===== config.mk =====
export PLATFORM = ihp-sg13g2
export DESIGN_NAME = stopwatch_ctrl
export DESIGN_NICKNAME = d
export VERILOG_FILES = /design/src/rtl/stopwatch_pkg.sv /design/src/rtl/button_debounce.sv /design/src/rtl/stopwatch_ctrl.sv
export SDC_FILE = /design/constraint.sdc
export NUM_CORES = 1
export LEC_CHECK = 0
export BUFFER_PORTS_ARGS = -buffer_cell sg13g2_buf_2
export CORE_MARGIN = 22
export CORE_UTILIZATION = 25
export DETAILED_ROUTE_END_ITERATION = 10
export HOLD_SLACK_MARGIN = 0.15
export MAX_ROUTING_LAYER = Metal4
export PLACE_DENSITY = 0.52
export SLEW_MARGIN = 20
export SYNTH_ARGS = -nofsm -noshare
export SYNTH_HDL_FRONTEND = slang
export SYNTH_HIERARCHICAL = 1
export SYNTH_SLANG_ARGS = --single-unit

===== constraint.sdc =====
create_clock -name i_clk -period 1.7 [get_ports i_clk]
set_clock_uncertainty 0.15 [all_clocks]
set_input_delay 0.085 -clock i_clk [delete_from_list [all_inputs] [get_ports i_clk]]
set_output_delay 0.085 -clock i_clk [all_outputs]
set_load 0.01 [all_outputs]

===== src/rtl/stopwatch_pkg.sv =====
// Shared state encoding and default parameters for the stopwatch control front-end.
package stopwatch_pkg;

  localparam int DEFAULT_DEBOUNCE  = 3;
  localparam int DEFAULT_LAP_DEPTH = 4;

  typedef enum logic [1:0] {
    ST_IDLE    = 2'd0,
    ST_RUNNING = 2'd1,
    ST_PAUSED  = 2'd2
  } state_t;

endpackage


===== src/rtl/button_debounce.sv =====
// Single push-button debouncer: one o_press pulse per accepted press.
// A press is accepted after DEBOUNCE consecutive high samples. The debouncer
// then stays disarmed until DEBOUNCE consecutive low samples are seen.
module button_debounce #(
  parameter int DEBOUNCE = 3
) (
  input  logic i_clk,
  input  logic i_reset,
  input  logic i_btn,
  output logic o_press
);

  localparam int            CW   = $clog2(DEBOUNCE + 1);
  localparam logic [CW-1:0] LAST = CW'(DEBOUNCE - 1);

  logic          sample_q;
  logic          armed_q;
  logic [CW-1:0] cnt_q;

  // Register the raw button once, then count stable samples to press or re-arm.
  always_ff @(posedge i_clk) begin
    if (i_reset) begin
      sample_q <= 1'b0;
      armed_q  <= 1'b1;
      cnt_q    <= '0;
      o_press  <= 1'b0;
    end else begin
      sample_q <= i_btn;
      o_press  <= 1'b0;
      if (armed_q) begin
        if (!sample_q) begin
          cnt_q <= '0;
        end else if (cnt_q == LAST) begin
          o_press <= 1'b1;
          armed_q <= 1'b0;
          cnt_q   <= '0;
        end else begin
          cnt_q <= cnt_q + CW'(1);
        end
      end else begin
        if (sample_q) begin
          cnt_q <= '0;
        end else if (cnt_q == LAST) begin
          armed_q <= 1'b1;
          cnt_q   <= '0;
        end else begin
          cnt_q <= cnt_q + CW'(1);
        end
      end
    end
  end

endmodule


===== src/rtl/stopwatch_ctrl.sv =====
// Stopwatch control: button debouncing, mode FSM, counter run/clear and lap FIFO.
// Lap handshake: a head entry transfers on any edge where o_lap_valid and
// i_lap_ready are both high; o_lap_data is stable while o_lap_valid waits for ready.
module stopwatch_ctrl
  import stopwatch_pkg::*;
#(
  parameter int DEBOUNCE  = DEFAULT_DEBOUNCE,
  parameter int WIDTH     = 32,
  parameter int LAP_DEPTH = DEFAULT_LAP_DEPTH
) (
  input  logic                           i_clk,
  input  logic                           i_reset,
  input  logic                           i_btn_startstop,
  input  logic                           i_btn_lap,
  input  logic                           i_btn_clear,
  input  logic [WIDTH-1:0]               i_count,
  output logic                           o_run,
  output logic                           o_clear,
  output logic [1:0]                     o_state,
  output logic                           o_lap_valid,
  output logic [WIDTH-1:0]               o_lap_data,
  input  logic                           i_lap_ready,
  output logic [$clog2(LAP_DEPTH+1)-1:0] o_lap_count,
  output logic                           o_lap_overflow
);

  localparam int CNT_W = $clog2(LAP_DEPTH + 1);
  localparam int PW    = $clog2(LAP_DEPTH);

  logic ss_press, lap_press, clear_press;

  button_debounce #(.DEBOUNCE(DEBOUNCE)) u_db_startstop (
    .i_clk(i_clk), .i_reset(i_reset), .i_btn(i_btn_startstop), .o_press(ss_press)
  );
  button_debounce #(.DEBOUNCE(DEBOUNCE)) u_db_lap (
    .i_clk(i_clk), .i_reset(i_reset), .i_btn(i_btn_lap), .o_press(lap_press)
  );
  button_debounce #(.DEBOUNCE(DEBOUNCE)) u_db_clear (
    .i_clk(i_clk), .i_reset(i_reset), .i_btn(i_btn_clear), .o_press(clear_press)
  );

  state_t state_q, state_d;
  logic   clear_act;
  logic   lap_push;

  // Mode transitions; clear wins over start/stop, lap only counts while running.
  always_comb begin
    state_d   = state_q;
    clear_act = 1'b0;
    lap_push  = 1'b0;
    case (state_q)
      ST_IDLE: begin
        if (clear_press)   clear_act = 1'b1;
        else if (ss_press) state_d   = ST_RUNNING;
      end
      ST_RUNNING: begin
        if (lap_press) lap_push = 1'b1;
        if (ss_press)  state_d  = ST_PAUSED;
      end
      ST_PAUSED: begin
        if (clear_press) begin
          clear_act = 1'b1;
          state_d   = ST_IDLE;
        end else if (ss_press) begin
          state_d = ST_RUNNING;
        end
      end
      default: state_d = ST_IDLE;
    endcase
  end

  // State register plus registered run-enable and clear pulse.
  always_ff @(posedge i_clk) begin
    if (i_reset) begin
      state_q <= ST_IDLE;
      o_run   <= 1'b0;
      o_clear <= 1'b0;
    end else begin
      state_q <= state_d;
      o_run   <= (state_d == ST_RUNNING);
      o_clear <= clear_act;
    end
  end

  assign o_state = state_q;

  logic [WIDTH-1:0] mem_q [LAP_DEPTH];
  logic [PW-1:0]    wr_q, rd_q;
  logic [CNT_W-1:0] count_q;
  logic             full, pop, push, drop;

  assign full = (count_q == CNT_W'(LAP_DEPTH));
  assign pop  = (count_q != '0) && i_lap_ready;
  assign push = lap_push && (!full || pop);
  assign drop = lap_push && full && !pop;

  // Lap storage; a push while full is only allowed alongside a pop.
  always_ff @(posedge i_clk) begin
    if (push && !clear_act) mem_q[wr_q] <= i_count;
  end

  // FIFO pointers, occupancy and sticky overflow; flush overrides push/pop.
  always_ff @(posedge i_clk) begin
    if (i_reset || clear_act) begin
      wr_q           <= '0;
      rd_q           <= '0;
      count_q        <= '0;
      o_lap_overflow <= 1'b0;
    end else begin
      if (push) wr_q <= wr_q + PW'(1);
      if (pop)  rd_q <= rd_q + PW'(1);
      case ({push, pop})
        2'b10:   count_q <= count_q + CNT_W'(1);
        2'b01:   count_q <= count_q - CNT_W'(1);
        default: count_q <= count_q;
      endcase
      if (drop) o_lap_overflow <= 1'b1;
    end
  end

  assign o_lap_valid = (count_q != '0);
  assign o_lap_data  = mem_q[rd_q];
  assign o_lap_count = count_q;

endmodule


* Word-level counts from Yosys, hierarchy flattened *
Memory sizes are Yosys's and may differ from the RTL's. A register that Yosys moved wholly into a read port is not among the register bits.
Cells that the tools add are included.

word-level totals
  bits in registers = 27
  latch bits = 0
  bits in writable memories = 128
  memory bits (read-only) = 0
  output and inout bits = 41
  memories kept = 1

memory list
  memory  words  width  rd ports  clocked after memory_dff  write ports  line                  RTL
  mem_q   4      32     1         1                         1            stopwatch_ctrl.sv:87  logic [WIDTH-1:0] mem_q [LAP_DEPTH];

operators by class
  $add $sub $neg = 7
  $mul = 0
  div/mod/pow operators = 0
  magnitude comparators = 0
  equality and inequality tests = 9
  shift operators = 0
  muxes and demuxes = 41
  bitwise logic cells = 6
  reduce and logical (&&, ||, !) cells = 17

operator list
  operator                                                             count
  2-bit two-way mux                                                    18
  1-bit two-way mux                                                    21
  2-bit by 1-bit adder with 2-bit output (second input constant)       5
  2-bit == test (second input constant)                                5
  3-bit OR reduction                                                   3
  2-bit by 1-bit == test with 1-bit output (second input constant)     3
  1-bit inverter                                                       6
  2-bit one-hot mux with 3 select lines                                1
  3-bit one-hot mux with 2 select lines                                1
  1-bit logical AND                                                    5
  3-bit by 1-bit adder with 3-bit output (second input constant)       1
  3-bit == test (second input constant)                                1
  1-bit logical NOT                                                    3
  3-bit nonzero test                                                   1
  3-bit by 1-bit subtractor with 3-bit output (second input constant)  1
  2-bit logical NOT                                                    1
  1-bit logical OR                                                     2
  2-bit nonzero test                                                   1
  2-bit OR reduction                                                   1

* Depth between registers and ports, before layout *
Gate-level depths: netlist (run 1).

  depth after elaboration = 7
  depth in mapped cells = 7
  mapped depth without buffers = 4

* Hierarchy *
Netlist (run 1), hierarchy kept.

by module, submodules not included
  module           instances  cells an instance  area each (µm²)  sequential area each (µm²)
  stopwatch_ctrl   1          381                11345.4          6907.4
  button_debounce  3          17                 373.8            244.9

* Worst setup path before layout (run 1) *
No wires, ideal clock.

  path kind = reg2reg
  start point = register state_q[0], in the netlist o_state[0]
  end point = memory mem_q[0][10]
  setup time = 0.123 ns
  arrival time = 1.089 ns
  required time = 1.427 ns
  path slack = 0.338 ns
  stages on the path, launching flop included = 7
  clock period less this slack = 1.362 ns
  path through = dfrbpq_1 -> nand3b_1 -> buf_4 -> a21o_1 -> nor3_2 -> buf_8 -> mux2_2

between the ends
  longest elaborated chain between the ends = 7

RTL lines
  element                                             line                  RTL
  start, declared                                     stopwatch_ctrl.sv:42  state_t state_q, state_d;
  start signal, assigned                              stopwatch_ctrl.sv:79  state_q <= state_d;
  2-bit == test or 2-bit logical NOT (tied branches)  stopwatch_ctrl.sv:51  case (state_q)
  2-bit OR reduction (no source line)                 --
  1-bit two-way mux                                   --
  1-bit logical NOT                                   stopwatch_ctrl.sv:99  if (push && !clear_act) mem_q[wr_q] <= i_count;
  1-bit logical AND (*)                               stopwatch_ctrl.sv:99
  1-bit two-way mux (*)                               stopwatch_ctrl.sv:99
  1-bit two-way mux (implied by the code) (*)         stopwatch_ctrl.sv:99
  end, declared                                       stopwatch_ctrl.sv:87

Every way passes the cells marked *; elsewhere a longest branch is shown, timed or not.

==> results.yml, run 1 <==
outcome:
  status: "complete, but fails checks"
  failed_checks: "max-fanout violations"
place:
  dp_cells: 678
  place_ws_ns: 0.163
  portBuffers: 78
  place_congestion: 0.637
  dpl.hpwl_microns: 15400
worst_setup_path:
  path_max_fanout: 6
  critPathKind: "register to primary output"
  worstPathRequired_ns: 1.46
  crit_path_end_kind: "primary output"
  startpoint_type: "register"
  cp.arrival_ns: 1.33
routing:
  routed_wl_microns: 22000
  drtIter0Drc: 127
  via_count: 4160
  ant_nets: 0
  wl_metal2_microns: 11600
  dr.pass1.iters: 4
  metal3_length_microns: 10400
  wire_per_inst_microns: 27.0
  routed_via_density: 5.09
  highest_layer: "Metal4"
  routed-wl-metal4_microns: 58
  drc_errors: 0
floorplan:
  initial_core_util_pct: 25.5
  n_tap_cell: 0
  dieArea_sq_um: 71500
  die_x_microns: 267
  num_io_pins: 79
  core-area_sq_um: 48900
  fp.dieH_microns: 267
  rows: 58
power:
  clkPwrFrac_pct: 43.2
  p_int_w: 0.00798
  vdd_ir_drop_max_mv: 7.38
  p_switching_w: 0.00140
  leakage_nw: 2110
  p_sw_share_pct: 14.9
  fin_total_pwr_w: 0.00938
  seqPwrFrac_pct: 53.3
  powerDensity_nw_per_um2: 542
  comb_power_share_pct: 3.5
min_path:
  hp-class: "register to register"
timing:
  setup_tns_ns: 0
  slew_headroom_pct: 87.3
  final_hold_viol_count: 0
  report.final.slew_viol_count: 0
  drv_fanout: 1
  layout_setup_ws_ns: 0.132
  setup_viol: 0
  finalCritPeriodShare_pct: 92.2
  fmax_mhz: 638
  holdWs_ns: 0.148
  worstMarginPinSlew_ns: 0.318
  min_period_ns: 1.57
  rsz0062_at_grt: "false"
cells_and_area:
  fin_nets: 853
  diodes: 0
  final_common_cell: "tiehi"
  final_cell_mix: "156 x tiehi, 155 x dfrbpq_1, 101 x mux2_1, 97 x buf_2, 86 x dlygate4sd3_1"
  layoutNonFillerInstCount: 817
  area_growth_pct: 38.8
  drive_gt1_share_pct: 23.4
clocking:
  clock_latency_ns: 0.37
  cts_tree: "built"
  post-cts-setup-buffers: 0
  h-tree-depth: 5
  clockBufferDepth: 3
  root_buffer: "buf_8"
  clock-sinks: 156
  clk_pin_slew_worst_paths_ns: 0.03
  cts_made_buffers: 49
grt:
  antenna_found_initial: 0
  grt_start_max_net_pins: 17
  globalRoute.totalOverflow: 0
  grt_pass1_vias: 4924
  grtUsageTotal_pct: 5.83
  grt_pass1_wl_microns: 34200
synthesis:
  synth.cell_area_sq_um: 12500
  ys_types: 32
  yosys_warnings: 6
  yosysSeqAreaShare_pct: 61.3
  syn_inst: 432
  ys_ff_latch: 156
  syn_area_per_cell_sq_um: 28.9
job:
  drv_cap: 0
[metal layers]
layer	track usage (%)	vias to the layer above
Metal1	-	2351
Metal5	-	-
Metal2	9.63	1790
Metal3	7.41	19
Metal4	0	0
[kinds of logic (layout without fill, tap and decap cells)]
kind of cell / Yosys count / count (layout) / synth area share [%]
mux: 165 / 165 / 29.6
buf+inv: 37 / 270 / 3.06
compound gates: 10 / 10 / 0.844
xor+xnor: 6 / 6 / 0.699
other cells: 4 / 156 / 0.233
flops: 156 / 156 / 61.3
simple gates: 54 / 54 / 4.26
[per-stage QoR]
step           util [%]  instance area, sq um
6_report           35.4                 17300
3_5_place_dp       29.3                 14400
5_1_grt            35.4                 17300
4_1_cts            35.2                 17200
3_3_place_gp       29.3                 14400
2_1_floorplan         -                 13600
[timing repair]
action                     CTS  global route
setup endpoints to repair    0            18
hold buffers                83             3
hold endpoints to repair   154             5
gates resized for setup      0             6
[layout make-up]
class	count	area (sq um)
multi-input combinational	235	4410
sequential	156	7640
clock buffer	49	1500
clock inverter	4	21.8
tie	156	1130
inverter	11	59.9
fill	2995	31600
timing repair buffer	206	2530
[power groups by stage]
stage,Sequential (W),Clock (W),Combinational [W]
after floorplan,0.00503,0,0.000114
after global placement,0.00504,0,0.000210
after detailed placement,0.00504,0,0.000210
after CTS,0.00500,0.00415,0.000322
after global routing,0.00500,0.00432,0.000359
final,0.00500,0.00405,0.000325
[registers in the layout, summed over array words and instances, names as in the netlist, named ones only]
| register | flops |
|---|---|
| o_clear | 1 |
| u_db_clear/sample_q | 1 |
| wr_q | 2 |
| u_db_clear/cnt_q | 2 |
| u_db_lap/sample_q | 1 |
| u_db_lap/cnt_q | 2 |
| u_db_startstop/o_press | 1 |
| u_db_lap/o_press | 1 |
| u_db_clear/armed_q | 1 |
| u_db_startstop/armed_q | 1 |
| o_state | 2 |
| rd_q | 2 |
| mem_q | 128 |
| u_db_lap/armed_q | 1 |
| o_lap_overflow | 1 |
| u_db_startstop/sample_q | 1 |
| o_lap_count | 3 |
| u_db_clear/o_press | 1 |
| u_db_startstop/cnt_q | 2 |
[worst paths after layout]
kind / from / end / slack [ns] / cells after the start
setup / recovery: register / o_lap_data[1] / 0.13 / 3
hold / removal: u_db_lap/armed_q / u_db_lap/o_press / 0.15 / 1
setup reg to reg: o_state[0] / mem_q[0][1] / 0.17 / 6
hold reg to reg: u_db_lap/armed_q / u_db_lap/o_press / 0.15 / 1
[cells in the mapped netlist]
cell type	instances	area, sq um
nor3_1	1	9.07
a221oi_1	1	14.5
or2_1	3	27.2
nor3_2	1	16.3
nor4_1	8	87.1
and4_1	3	43.5
nor2b_2	3	38.1
nand2_1	1	7.26
a21oi_1	5	45.4
nor2_1	13	94.3
inv_1	11	59.9
o21ai_1	2	18.1
mux2_1	101	1830
xnor2_1	1	14.5
a21o_1	1	12.7
mux4_1	32	1220
tiehi	4	29.0
buf_2	6	54.4
buf_4	10	145
xor2_1	5	72.6
buf_1	7	50.8
a21oi_2	1	14.5
nand3b_1	2	25.4
dfrbpq_1	156	7640
mux2_2	32	639
and3_1	1	12.7
nand2b_1	6	54.4
or3_1	1	12.7
nand3_1	4	36.3
buf_8	3	70.8
nand4_1	2	21.8
nor2b_1	5	45.4
[worst max-delay path, stage by stage, from the launching register on]
cell      delay [ns]
dfrbpq_1        0.24
buf_1           0.30
mux4_1          0.32
buf_2           0.10
Power figures use the tool's default switching activity.
==> inputs of run 2 (changes only) <==
Settings changed: CAP_MARGIN set to 15, CORE_ASPECT_RATIO set to 0.6, CTS_BUF_LIST set to sg13g2_buf_4 sg13g2_buf_8.
==> run 2 against run 1 <==
Compared with the run above:
- the run still ends with max-fanout violations unresolved
- design area shrank 5.2%
- die area grew 0.90%
- total power shrank 9.1%
- clock power shrank 20%
- maximum frequency grew 0.54%
- utilization shrank 1.9 points
- wire length shrank 1.2%
- non-clock buffer count shrank 38
- register-to-register slack lost 0.03 ns
- clock-buffer cell count is the same
- via count shrank 2.4%
- hold slack gained 0.0021 ns
- critical path type unchanged
==> results.yml, run 2 (synthesis gave the netlist of run 1 again) <==
clocking:
  h-tree-depth: 5
  root_buffer: "buf_8"
  cts_made_buffers: 49
  clockBufferDepth: 3
  clk_pin_slew_worst_paths_ns: 0.02
  clock-sinks: 156
  cts_tree: "built"
  clock_latency_ns: 0.31
  post-cts-setup-buffers: 0
place:
  dpl.hpwl_microns: 16200
  portBuffers: 78
  place_congestion: 0.628
  dpl_cell_area_sq_um: 14400
  place_ws_ns: 0.126
power:
  fin_total_pwr_w: 0.00852
  vdd_ir_drop_max_mv: 4.84
  powerDensity_nw_per_um2: 520
  p_int_w: 0.00725
  seqPwrFrac_pct: 58.6
  clkPwrFrac_pct: 38.1
  p_switching_w: 0.00127
  comb_power_share_pct: 3.3
  p_sw_share_pct: 14.9
  leakage_nw: 2140
routing:
  dr.pass1.iters: 4
  via_count: 4059
  routed_via_density: 5.21
  routed_wl_microns: 21800
  drtIter0Drc: 95
  ant_nets: 0
  drc_errors: 0
  wire_per_inst_microns: 27.9
job:
  drv_cap: 0
min_path:
  hp-class: "register to register"
  min_to: "o_lap_overflow"
  hold-path-cell-count: 2
  hold_start: "o_lap_overflow"
floorplan:
  core-area_sq_um: 49000
  dieArea_sq_um: 72100
  n_tap_cell: 0
  num_io_pins: 79
  fp.dieH_microns: 217
  rows: 45
  die_x_microns: 332
  initial_core_util_pct: 25.4
cells_and_area:
  fin_area_sq_um: 16400
  regMostFlops: "mem_q"
  utilization_pct: 33.5
  diodes: 0
  drive_gt1_share_pct: 24.0
  fin_nets: 815
  largest_reg_flops: 128
  area_growth_pct: 31.6
  final_cell_mix: "156 x dfrbpq_1, 156 x tiehi, 101 x mux2_1, 91 x buf_2, 56 x buf_8"
worst_setup_path:
  critPathKind: "register to primary output"
  path_common_cell: "buf_8"
  max_stage_delay_ns: 0.37
  path_cells: "buf_8, buf_8, mux4_1, buf_2"
  reg2reg_slack_ns: 0.14
  startpoint_type: "register"
  worstPathRequired_ns: 1.46
  crit_buf_inv: 3
  slowest_stage: "dfrbpq_1"
  crit_path_end_kind: "primary output"
  crit_family: "buffers and inverters"
  worstRegToRegCells: 6
  path_max_fanout: 8
  r2r_start: "o_state[0]"
  cp.arrival_ns: 1.32
  r2r-end: "o_lap_count[1]"
timing:
  setup_viol: 0
  finalCritPeriodShare_pct: 91.7
  report.final.slew_viol_count: 0
  slew_headroom_pct: 87.3
  layout_setup_ws_ns: 0.141
  rsz0062_at_grt: "false"
  final_hold_viol_count: 0
  min_period_ns: 1.56
  drv_fanout: 1
  setup_tns_ns: 0
  fmax_mhz: 641
  worstMarginPinSlew_ns: 0.318
outcome:
  failed_checks: "max-fanout violations"
  status: "complete, but fails checks"
grt:
  antenna_found_initial: 0
  grt_start_max_net_pins: 17
  grt_pass1_wl_microns: 33700
  globalRoute.totalOverflow: 0
  grtUsageTotal_pct: 5.77
  grt_pass1_vias: 4731
-- run 2: layout make-up --
cell class / instances / area [sq um]
inverters: 11 / 59.9
fillers: 3084 / 32600
multi-input cells: 235 / 4410
clock buffers: 49 / 1160
flip-flops and latches: 156 / 7640
clock inverters: 4 / 21.8
repair buffers: 168 / 1970
tie cells: 156 / 1130
-- run 2: worst max path at each step --
| stage | depth (start not counted) | startpoint | endpoint | slack, ns |
|---|---|---|---|---|
| 6_report | 4 | register | o_lap_data[30] | 0.14 |
| 5_1_grt | 4 | register | o_lap_data[8] | 0.01 |
| 4_1_cts | 4 | register | o_lap_data[8] | 0.04 |
| 3_5_place_dp | 5 | o_state[0] | mem_q[0][1] | 0.13 |
| 3_3_place_gp | 6 | o_state[0] | mem_q[2][1] | 0.16 |
| 2_1_floorplan | 6 | o_state[0] | mem_q[0][10] | 0.34 |
-- run 2: layer usage --
metal | GRT usage [%] | routed length, microns | vias to the layer above
Metal2 | 8.39 | 10200 | 1768
Metal3 | 8.25 | 11600 | 11
Metal5 | - | 0 | -
Metal4 | 0 | 22 | 0
Metal1 | - | - | 2280
-- run 2: worst register-to-register path: stages (launching register included) --
cell           delay (ns)
dfrbpq_1             0.23
nand3b_1             0.20
buf_1                0.14
nor2_1               0.12
nor2_1               0.06
a221oi_1             0.13
dlygate4sd3_1        0.40
-- run 2: power by group through the flow --
stage	registers (W)	clock network [W]	logic [W]
after floorplan	0.00503	0	0.000114
after global placement	0.00504	0	0.000213
after detailed placement	0.00504	0	0.000213
after CTS	0.00500	0.00332	0.000281
after global routing	0.00500	0.00350	0.000311
final	0.00500	0.00325	0.000278
-- run 2: metrics by stage --
step	hold WS, ns	instances
4_1_cts	0.158	779
3_5_place_dp	0.0888	676
2_1_floorplan	-0.0122	584
6_report	0.150	779
5_1_grt	0.168	779
3_3_place_gp	0.0904	676
-- run 2: repair_timing --
item,in CTS,in global routing
gates resized for setup,0,0
hold endpoints to repair,156,0
hold buffers,50,0
==> inputs of run 3 (changes only) <==
Settings changed: BUFFER_PORTS_ARGS -buffer_cell sg13g2_buf_2 to -buffer_cell sg13g2_buf_4, RECOVER_POWER set to 50.
==> run 3 against run 2 <==
Compared with the run above:
- the flow still finishes with violations (max-fanout violations)
- combinational power grew 12%
- hold slack lost 0.0038 ns
- maximum frequency shrank 0.40%
- via count grew 0.42%
- sequential share of layout area shrank 0.94 points
- global-route usage is essentially flat
- total power grew 0.50%
- worst setup slack lost 0.0063 ns
- critical path type unchanged
- clock-buffer cell count is the same
- register-to-register slack gained 0.02 ns
- utilization grew 0.69 points
==> results.yml, run 3 (synthesis gave the netlist of run 1 again) <==
floorplan:
  dieArea_sq_um: 72100
  fp.dieH_microns: 217
  initial_core_util_pct: 25.4
  die_x_microns: 332
  num_io_pins: 79
  core-area_sq_um: 49000
  n_tap_cell: 0
  rows: 45
power:
  vdd_ir_drop_max_mv: 3.66
  p_sw_share_pct: 14.9
  p_switching_w: 0.00128
  powerDensity_nw_per_um2: 512
  leakage_nw: 2130
  p_int_w: 0.00729
  seqPwrFrac_pct: 58.4
  comb_power_share_pct: 3.6
  clkPwrFrac_pct: 38.0
  fin_total_pwr_w: 0.00857
timing:
  setup_tns_ns: 0
  setup_viol: 0
  rsz0062_at_grt: "false"
  slew_headroom_pct: 88.4
  min_period_ns: 1.57
  finalCritPeriodShare_pct: 92.1
  holdWs_ns: 0.147
  worstMarginPinSlew_ns: 0.290
  fmax_mhz: 639
  report.final.slew_viol_count: 0
  drv_fanout: 1
  final_hold_viol_count: 0
clocking:
  cts_tree: "built"
  cts_resized: 0
  cts_made_buffers: 49
  root_buffer: "buf_8"
  clock-sinks: 156
  clk_pin_slew_worst_paths_ns: 0.03
  cts_hold_buffers: 51
  post-cts-setup-buffers: 0
  h-tree-depth: 5
  clock_latency_ns: 0.31
  clockBufferDepth: 3
routing:
  drc_errors: 0
  routed_wl_microns: 21800
  ant_nets: 0
  drtIter0Drc: 96
  via_count: 4076
  dr.pass1.iters: 4
  routed_via_density: 5.23
  wire_per_inst_microns: 28.0
cells_and_area:
  multi_input_area_sq_um: 4410
  seqCellArea_sq_um: 7640
  fin_area_sq_um: 16700
  layoutNonFillerInstCount: 779
  diodes: 0
  fin_nets: 815
  regMostFlops: "mem_q"
  final_cell_mix: "156 x dfrbpq_1, 156 x tiehi, 101 x mux2_1, 64 x buf_4, 54 x buf_8"
  largest_reg_flops: 128
  drive_gt1_share_pct: 21.3
  area_growth_pct: 34.3
  n_fill_cell: 3063
outcome:
  status: "complete, but fails checks"
  failed_checks: "max-fanout violations"
worst_setup_path:
  path_common_cell: "buf_4"
  critPathKind: "register to primary output"
  crit_path_end_kind: "primary output"
  max_stage_delay_ns: 0.30
  cp.arrival_ns: 1.33
  crit_family: "buffers and inverters"
  worstPathRequired_ns: 1.46
  path_cells: "buf_8, buf_4, mux4_1, buf_4"
  worstRegToRegCells: 6
  path_max_fanout: 8
  slowest_stage: "dfrbpq_1"
  cp.depth: 4
  startpoint_type: "register"
  crit_buf_inv: 3
grt:
  grt_start_max_net_pins: 17
  antenna_found_initial: 0
  grtUsageTotal_pct: 5.79
  grt_pass1_vias: 4830
  globalRoute.totalOverflow: 0
  grt_pass1_wl_microns: 34100
place:
  dpl_cell_area_sq_um: 14800
  dp_cells: 675
  dpl.hpwl_microns: 15700
  place_congestion: 0.624
  portBuffers: 78
min_path:
  hp-class: "register to register"
  hold-path-cell-count: 1
job:
  drv_cap: 0
## run 3: power by group through the flow
stage / clock network, W / registers [W] / logic, W
after floorplan: 0 / 0.00503 / 0.000114
after global placement: 0 / 0.00504 / 0.000250
after detailed placement: 0 / 0.00504 / 0.000250
after CTS: 0.00334 / 0.00500 / 0.000320
after global routing: 0.00352 / 0.00500 / 0.000345
final: 0.00326 / 0.00500 / 0.000311
## run 3: layer usage
metal   GRT usage, %  up-vias  routed length (microns)
Metal5             -        -                        0
Metal4             0        0                       29
Metal3          8.13        3                    11500
Metal2          8.59     1792                    10300
Metal1             -     2281                        -
## run 3: layout make-up
type	instances	area share [%]
Multi-Input combinational cell	235	26.4
Inverter	11	0.358
Timing Repair Buffer	168	13.8
Clock inverter	4	0.130
Clock buffer	49	6.90
Tie cell	156	6.76
Sequential cell	156	45.7
## run 3: worst paths after layout
check | startpoint | slack [ns] | to
max | register | 0.13 | o_lap_data[3]
min | u_db_startstop/armed_q | 0.15 | u_db_startstop/o_press
max reg2reg | o_state[0] | 0.16 | mem_q[3][7]
min reg2reg | u_db_startstop/armed_q | 0.15 | u_db_startstop/o_press
## run 3: worst reg2reg max path: cells and delay by family (launching register included)
kind / cells / stage delay (ns)
DFF: 1 / 0.23
and+or+nand+nor: 2 / 0.37
AOI/OAI and AO/OA: 1 / 0.16
buffers and inverters: 2 / 0.34
muxes: 1 / 0.18
## run 3: through the flow
step	utilization, %	setup slack [ns]
3_3_place_gp	30.2	0.188
6_report	34.2	0.135
2_1_floorplan	-	0.338
3_5_place_dp	30.2	0.132
4_1_cts	34.3	0.0598
5_1_grt	34.2	0.0134
